### config.mk
export PLATFORM = ihp-sg13g2
export DESIGN_NAME = instruction_cache
export DESIGN_NICKNAME = d
export VERILOG_FILES = /design/src/rtl/instruction_cache.sv
export SDC_FILE = /design/constraint.sdc
export NUM_CORES = 2
export LEC_CHECK = 0
export BUFFER_PORTS_ARGS = -buffer_cell sg13g2_buf_2
export CELL_PAD_IN_SITES_DETAIL_PLACEMENT = 0
export CELL_PAD_IN_SITES_GLOBAL_PLACEMENT = 1
export CORE_ASPECT_RATIO = 1.25
export CORE_UTILIZATION = 35
export CTS_BUF_LIST = sg13g2_buf_8
export DETAILED_ROUTE_END_ITERATION = 16
export HOLD_SLACK_MARGIN = 0.03
export PLACE_DENSITY_LB_ADDON = 0.1
export SLEW_MARGIN = 15
export SYNTH_ARGS = -nofsm -noshare
export SYNTH_HDL_FRONTEND = slang
export SYNTH_SLANG_ARGS = --single-unit
### constraint.sdc
create_clock -name clock -period 3.91 [get_ports clock]
set_clock_uncertainty 0.1 [all_clocks]
set_input_delay 0.9775 -clock clock [delete_from_list [all_inputs] [get_ports clock]]
set_output_delay 0.9775 -clock clock [all_outputs]
set_load 0.01 [all_outputs]
### src/rtl/instruction_cache.sv
// Direct-mapped instruction cache with single-word refill handshake.
// Hits return data combinationally; misses stall while the line is fetched word by word.
module instruction_cache #(
   parameter int ADDR_W         = 32,
   parameter int DATA_W         = 32,
   parameter int LINES          = 16,
   parameter int WORDS_PER_LINE = 4
) (
   input  logic              clock,
   input  logic              reset,
   input  logic [ADDR_W-1:0] pc_addr,
   input  logic              pc_valid,
   output logic [DATA_W-1:0] instruction_out,
   output logic              stall,
   input  logic              flush,
   output logic              mem_req,
   output logic [ADDR_W-1:0] mem_addr,
   input  logic              mem_ack,
   input  logic [DATA_W-1:0] mem_rdata,
   output logic [31:0]       hit_count,
   output logic [31:0]       miss_count
);

   localparam int WORD_W = $clog2(WORDS_PER_LINE);
   localparam int IDX_W  = $clog2(LINES);
   localparam int OFF_W  = 2 + WORD_W;
   localparam int TAG_W  = ADDR_W - OFF_W - IDX_W;
   localparam int LINE_W = ADDR_W - OFF_W;

   typedef enum logic [0:0] {
      IDLE   = 1'b0,
      REFILL = 1'b1
   } state_t;

   state_t             state_r;
   state_t             state_next_s;
   logic [LINES-1:0]   valid_r;
   logic [TAG_W-1:0]   tag_r  [LINES];
   logic [DATA_W-1:0]  data_r [LINES][WORDS_PER_LINE];
   logic [LINE_W-1:0]  line_r;
   logic [WORD_W-1:0]  cnt_r;
   logic               abort_r;
   logic [31:0]        hit_r;
   logic [31:0]        miss_r;

   logic [TAG_W-1:0]   pc_tag_s;
   logic [IDX_W-1:0]   pc_idx_s;
   logic [WORD_W-1:0]  pc_word_s;
   logic [IDX_W-1:0]   refill_idx_s;
   logic [TAG_W-1:0]   refill_tag_s;
   logic               last_s;
   logic               hit_s;
   logic               miss_s;
   logic               unused_byte_bits_s;

   assign pc_tag_s           = pc_addr[ADDR_W-1:OFF_W+IDX_W];
   assign pc_idx_s           = pc_addr[OFF_W+IDX_W-1:OFF_W];
   assign pc_word_s          = pc_addr[OFF_W-1:2];
   assign refill_idx_s       = line_r[IDX_W-1:0];
   assign refill_tag_s       = line_r[LINE_W-1:IDX_W];
   assign last_s             = (cnt_r == WORD_W'(WORDS_PER_LINE - 1));
   assign unused_byte_bits_s = ^pc_addr[1:0];
   assign hit_count          = hit_r;
   assign miss_count         = miss_r;

   // State register; reset abandons any refill in flight.
   always_ff @(posedge clock or negedge reset) begin
      if (!reset) begin
         state_r <= IDLE;
      end else begin
         state_r <= state_next_s;
      end
   end

   // Lookup, next-state and handshake outputs.
   always_comb begin
      state_next_s    = state_r;
      hit_s           = 1'b0;
      miss_s          = 1'b0;
      stall           = 1'b0;
      instruction_out = '0;
      mem_req         = 1'b0;
      mem_addr        = '0;
      case (state_r)
         IDLE: begin
            if (pc_valid) begin
               // A lookup coinciding with flush sees an already-invalidated cache.
               if (valid_r[pc_idx_s] && (tag_r[pc_idx_s] == pc_tag_s) && !flush) begin
                  hit_s           = 1'b1;
                  instruction_out = data_r[pc_idx_s][pc_word_s];
               end else begin
                  miss_s       = 1'b1;
                  stall        = 1'b1;
                  state_next_s = REFILL;
               end
            end else begin
               stall = 1'b0;
            end
         end
         REFILL: begin
            stall    = 1'b1;
            mem_req  = 1'b1;
            mem_addr = {line_r, cnt_r, 2'b00};
            if (mem_ack && last_s) begin
               state_next_s = IDLE;
            end else begin
               state_next_s = REFILL;
            end
         end
         default: begin
            state_next_s = IDLE;
         end
      endcase
   end

   // Valid bits, refill bookkeeping and performance counters.
   always_ff @(posedge clock or negedge reset) begin
      if (!reset) begin
         valid_r <= '0;
         line_r  <= '0;
         cnt_r   <= '0;
         abort_r <= 1'b0;
         hit_r   <= 32'd0;
         miss_r  <= 32'd0;
      end else begin
         if (hit_s) begin
            hit_r <= hit_r + 32'd1;
         end
         if (miss_s) begin
            miss_r <= miss_r + 32'd1;
            line_r <= pc_addr[ADDR_W-1:OFF_W];
            cnt_r  <= '0;
         end
         if (flush) begin
            valid_r <= '0;
         end else if ((state_r == REFILL) && mem_ack && last_s && !abort_r) begin
            valid_r[refill_idx_s] <= 1'b1;
         end
         if (state_r == REFILL) begin
            if (mem_ack) begin
               cnt_r <= cnt_r + WORD_W'(1);
            end
            if (mem_ack && last_s) begin
               abort_r <= 1'b0;
            end else if (flush) begin
               abort_r <= 1'b1;
            end
         end
      end
   end

   // Data and tag storage; contents are qualified by valid_r so need no reset.
   always_ff @(posedge clock) begin
      if ((state_r == REFILL) && mem_ack) begin
         data_r[refill_idx_s][cnt_r] <= mem_rdata;
         if (last_s) begin
            tag_r[refill_idx_s] <= refill_tag_s;
         end
      end
   end

endmodule

==> results.json <==
{
  "r2r_cells": 38,
  "layoutNonFillerInstCount": 10800,
  "clock_sinks": 2544,
  "yosysUniqueCellTypes": 35,
  "drt_first_iter_violations": 2796,
  "die-area_um2": 664000,
  "avgRoutedWirePerCell_um": 47.0,
  "synth-compound-area-share_pct": 0.376,
  "vias_per_cell": 6.10,
  "clockBufferDepth": 4,
  "dieHeight_um": 907,
  "coreArea_um2": 606000,
  "most-common-layout-cells": "2,547 x mux2_1, 2,544 x dfrbpq_1, 2,432 x tiehi, 872 x buf_1, 747 x mux4_1",
  "drv_fanout": 1,
  "place.port_buffers": 194,
  "worstPathArrival_ns": 4.73,
  "critPathMaxFanout": 8,
  "final_hold_viol_count": 0,
  "synth_seq_cells": 2544,
  "maxCapViolCount": 0,
  "final_common_cell": "mux2_1",
  "yosys.area_share.simple_pct": 1.58,
  "synthFlopType": "dfrbpq_1",
  "placed_area_um2": 237000,
  "final_area_um2": 247000,
  "pin_count": 199,
  "fmax_mhz": 227,
  "rsz0062_at_grt": "yes",
  "cts_buffers": 392,
  "cts_tree": "done",
  "n_tap_cell": 0,
  "drtAntennaViolNets": 0,
  "slew-limit-headroom_pct": 65.1,
  "critPathSlowestCell": "nand4_1",
  "synth-xor-area-share_pct": 0.648,
  "hp-start": "hit_count[31]",
  "rr_endpoint": "state_r",
  "synth_comb_area_leader": "multiplexers",
  "status": "complete, but fails checks",
  "violations": "fanout limit, setup timing",
  "remaining_drc_errors": 0,
  "regArea_um2": 125000,
  "antenna_found_initial": 17,
  "tightest_slew_ns": 0.874,
  "insertion_delay_ns": 0.54,
  "die_w_um": 733,
  "overflow": 0,
  "powerDensity_nw_per_um2": 316,
  "fin_crit_sh_pct": 113,
  "place_hpwl_mm": 376,
  "r2r_start": "tag_r[7][1]",
  "ys_seq_area_share_pct": 58.5,
  "vias": 66000,
  "required_ns": 4.24,
  "htree_levels": 6,
  "synth_area_per_cell_um2": 29.1,
  "fin_ws_ns": -0.497,
  "yosysWarningCount": 1,
  "drv_slew": 0,
  "ir_worst_vdd_mv": 6.55,
  "drt_wl_total_mm": 508,
  "holdPathEnd": "hit_count[31]",
  "syn_area_um2": 213000,
  "crit_path_end_kind": "register",
  "critPathMaxStageDelay_ns": 0.26,
  "drive_gt1_share_pct": 10.0,
  "grt_usage_pct": 9.60,
  "syn_inst": 7319,
  "grt_pass1_vias": 73600,
  "cts_root_buf": "buf_8",
  "nFillCells": 34900,
  "p_leak_uw": 23.9,
  "startpoint_type": "input pin",
  "place_inst": 10400,
  "path_common_cell": "buf_1",
  "multi_input_comb_area_um2": 80200,
  "fin_nets": 10900,
  "rows": 230,
  "gp_congestion": 0.444,
  "area_growth_pct": 16.0,
  "crit_type": "input pin to register",
  "hold_class": "register to register",
  "grt_pass1_wl_mm": 702,
  "clkTransAtPathRegs_ns": 0.03,
  "grt_max_degree": 9,
  "synthMuxAreaShare_pct": 35.1,
  "hold_path_depth": 1,
  "r2r_setup_slack_ns": 0.03,
  "firstDrtPassIters": 4,
  "period_needed_ns": 4.41,
  "initial_core_util_pct": 35.1,
  "setup_viol": 34
}
per-stage QoR:
step | hold slack (ns) | setup WS, ns | util (%) | total power (uW) | setup TNS [ns]
2_1_floorplan | 0.161 | 0.262 | - | 59800 | 0
3_3_place_gp | 0.169 | -0.991 | 39.1 | 63700 | -31.94
3_5_place_dp | 0.167 | -0.920 | 39.1 | 64100 | -29.41
4_1_cts | 0.176 | -0.579 | 40.7 | 78400 | -17.45
5_1_grt | 0.191 | -0.674 | 40.7 | 80900 | -20.84
6_report | 0.173 | -0.497 | 40.8 | 78000 | -12.68
logic make-up after synthesis:
| logic type | count (synthesis) |
|---|---|
| AO/OA/AOI/OAI | 84 |
| XOR/XNOR | 95 |
| buffers and inverters | 917 |
| flip-flops | 2544 |
| multiplexers | 3294 |
| other | 2 |
| AND/OR/NAND/NOR | 383 |
final cells by class:
class,instances,share of cell area [%]
multi-input cells,3856,32.5
clock buffers,394,3.76
repair buffers,1547,6.01
flip-flops and latches,2544,50.5
diodes,2,0.00441
clock inverters,4,0.00955
inverters,43,0.0970
tie cells,2434,7.15
worst max-delay path by stage:
stage,cells after the start,from,end,slack [ns]
finish,40,pc_addr[6],state_r,-0.50
global route,17,pc_addr[6],instruction_out[20],-0.67
CTS,17,pc_addr[6],instruction_out[20],-0.58
detailed placement,16,pc_addr[6],instruction_out[7],-0.92
global placement,17,pc_addr[6],instruction_out[3],-0.99
floorplan,15,pc_addr[6],instruction_out[10],0.26
registers in the layout (all words and copies together) (netlist names):
| name | flops |
|---|---|
| state_r | 1 |
| cnt_r | 2 |
| hit_count | 32 |
| tag_r | 384 |
| valid_r | 16 |
| line_r | 28 |
| miss_count | 32 |
| data_r | 2048 |
| abort_r | 1 |
repair_timing:
| item | 4_1_cts | 5_1_grt |
|---|---|---|
| resized for setup | 42 | 14 |
| setup buffers | 38 | 5 |
| hold buffers | 0 | 0 |
| pin swaps | 8 | 8 |
| endpoints found under the setup margin | 33 | 34 |
critical path, delay by kind of cell:
| family | cells | cell delay (ns) |
|---|---|---|
| AO/OA/AOI/OAI | 3 | 0.41 |
| AND/OR/NAND/NOR | 3 | 0.44 |
| multiplexers | 2 | 0.40 |
| buffers and inverters | 32 | 2.49 |
synth_stat cells, drive strengths merged (34+ instances only):
master  count  area, um^2
mux2     2547       46200
dfrbpq   2544      125000
and2       86         780
inv        43         240
xnor2      67         973
nor2       93         675
a21oi      39         359
mux4      747       28500
o21ai      36         327
buf       874        7770
nand3      34         308
nand2      65         472
power breakdown:
part	total [uW]	switching, uW	internal [uW]
logic	12500	4450	8040
registers	51200	3230	48000
clock network	14400	6900	7430
total	78000	14600	63400
per-layer routing:
layer | track usage [%] | routed length [um]
Metal3 | 16.1 | 233000
Metal4 | 0.0703 | 4140
Metal5 | 0 | 60
Metal2 | 22.7 | 271000
Power figures use the tool's default switching activity.
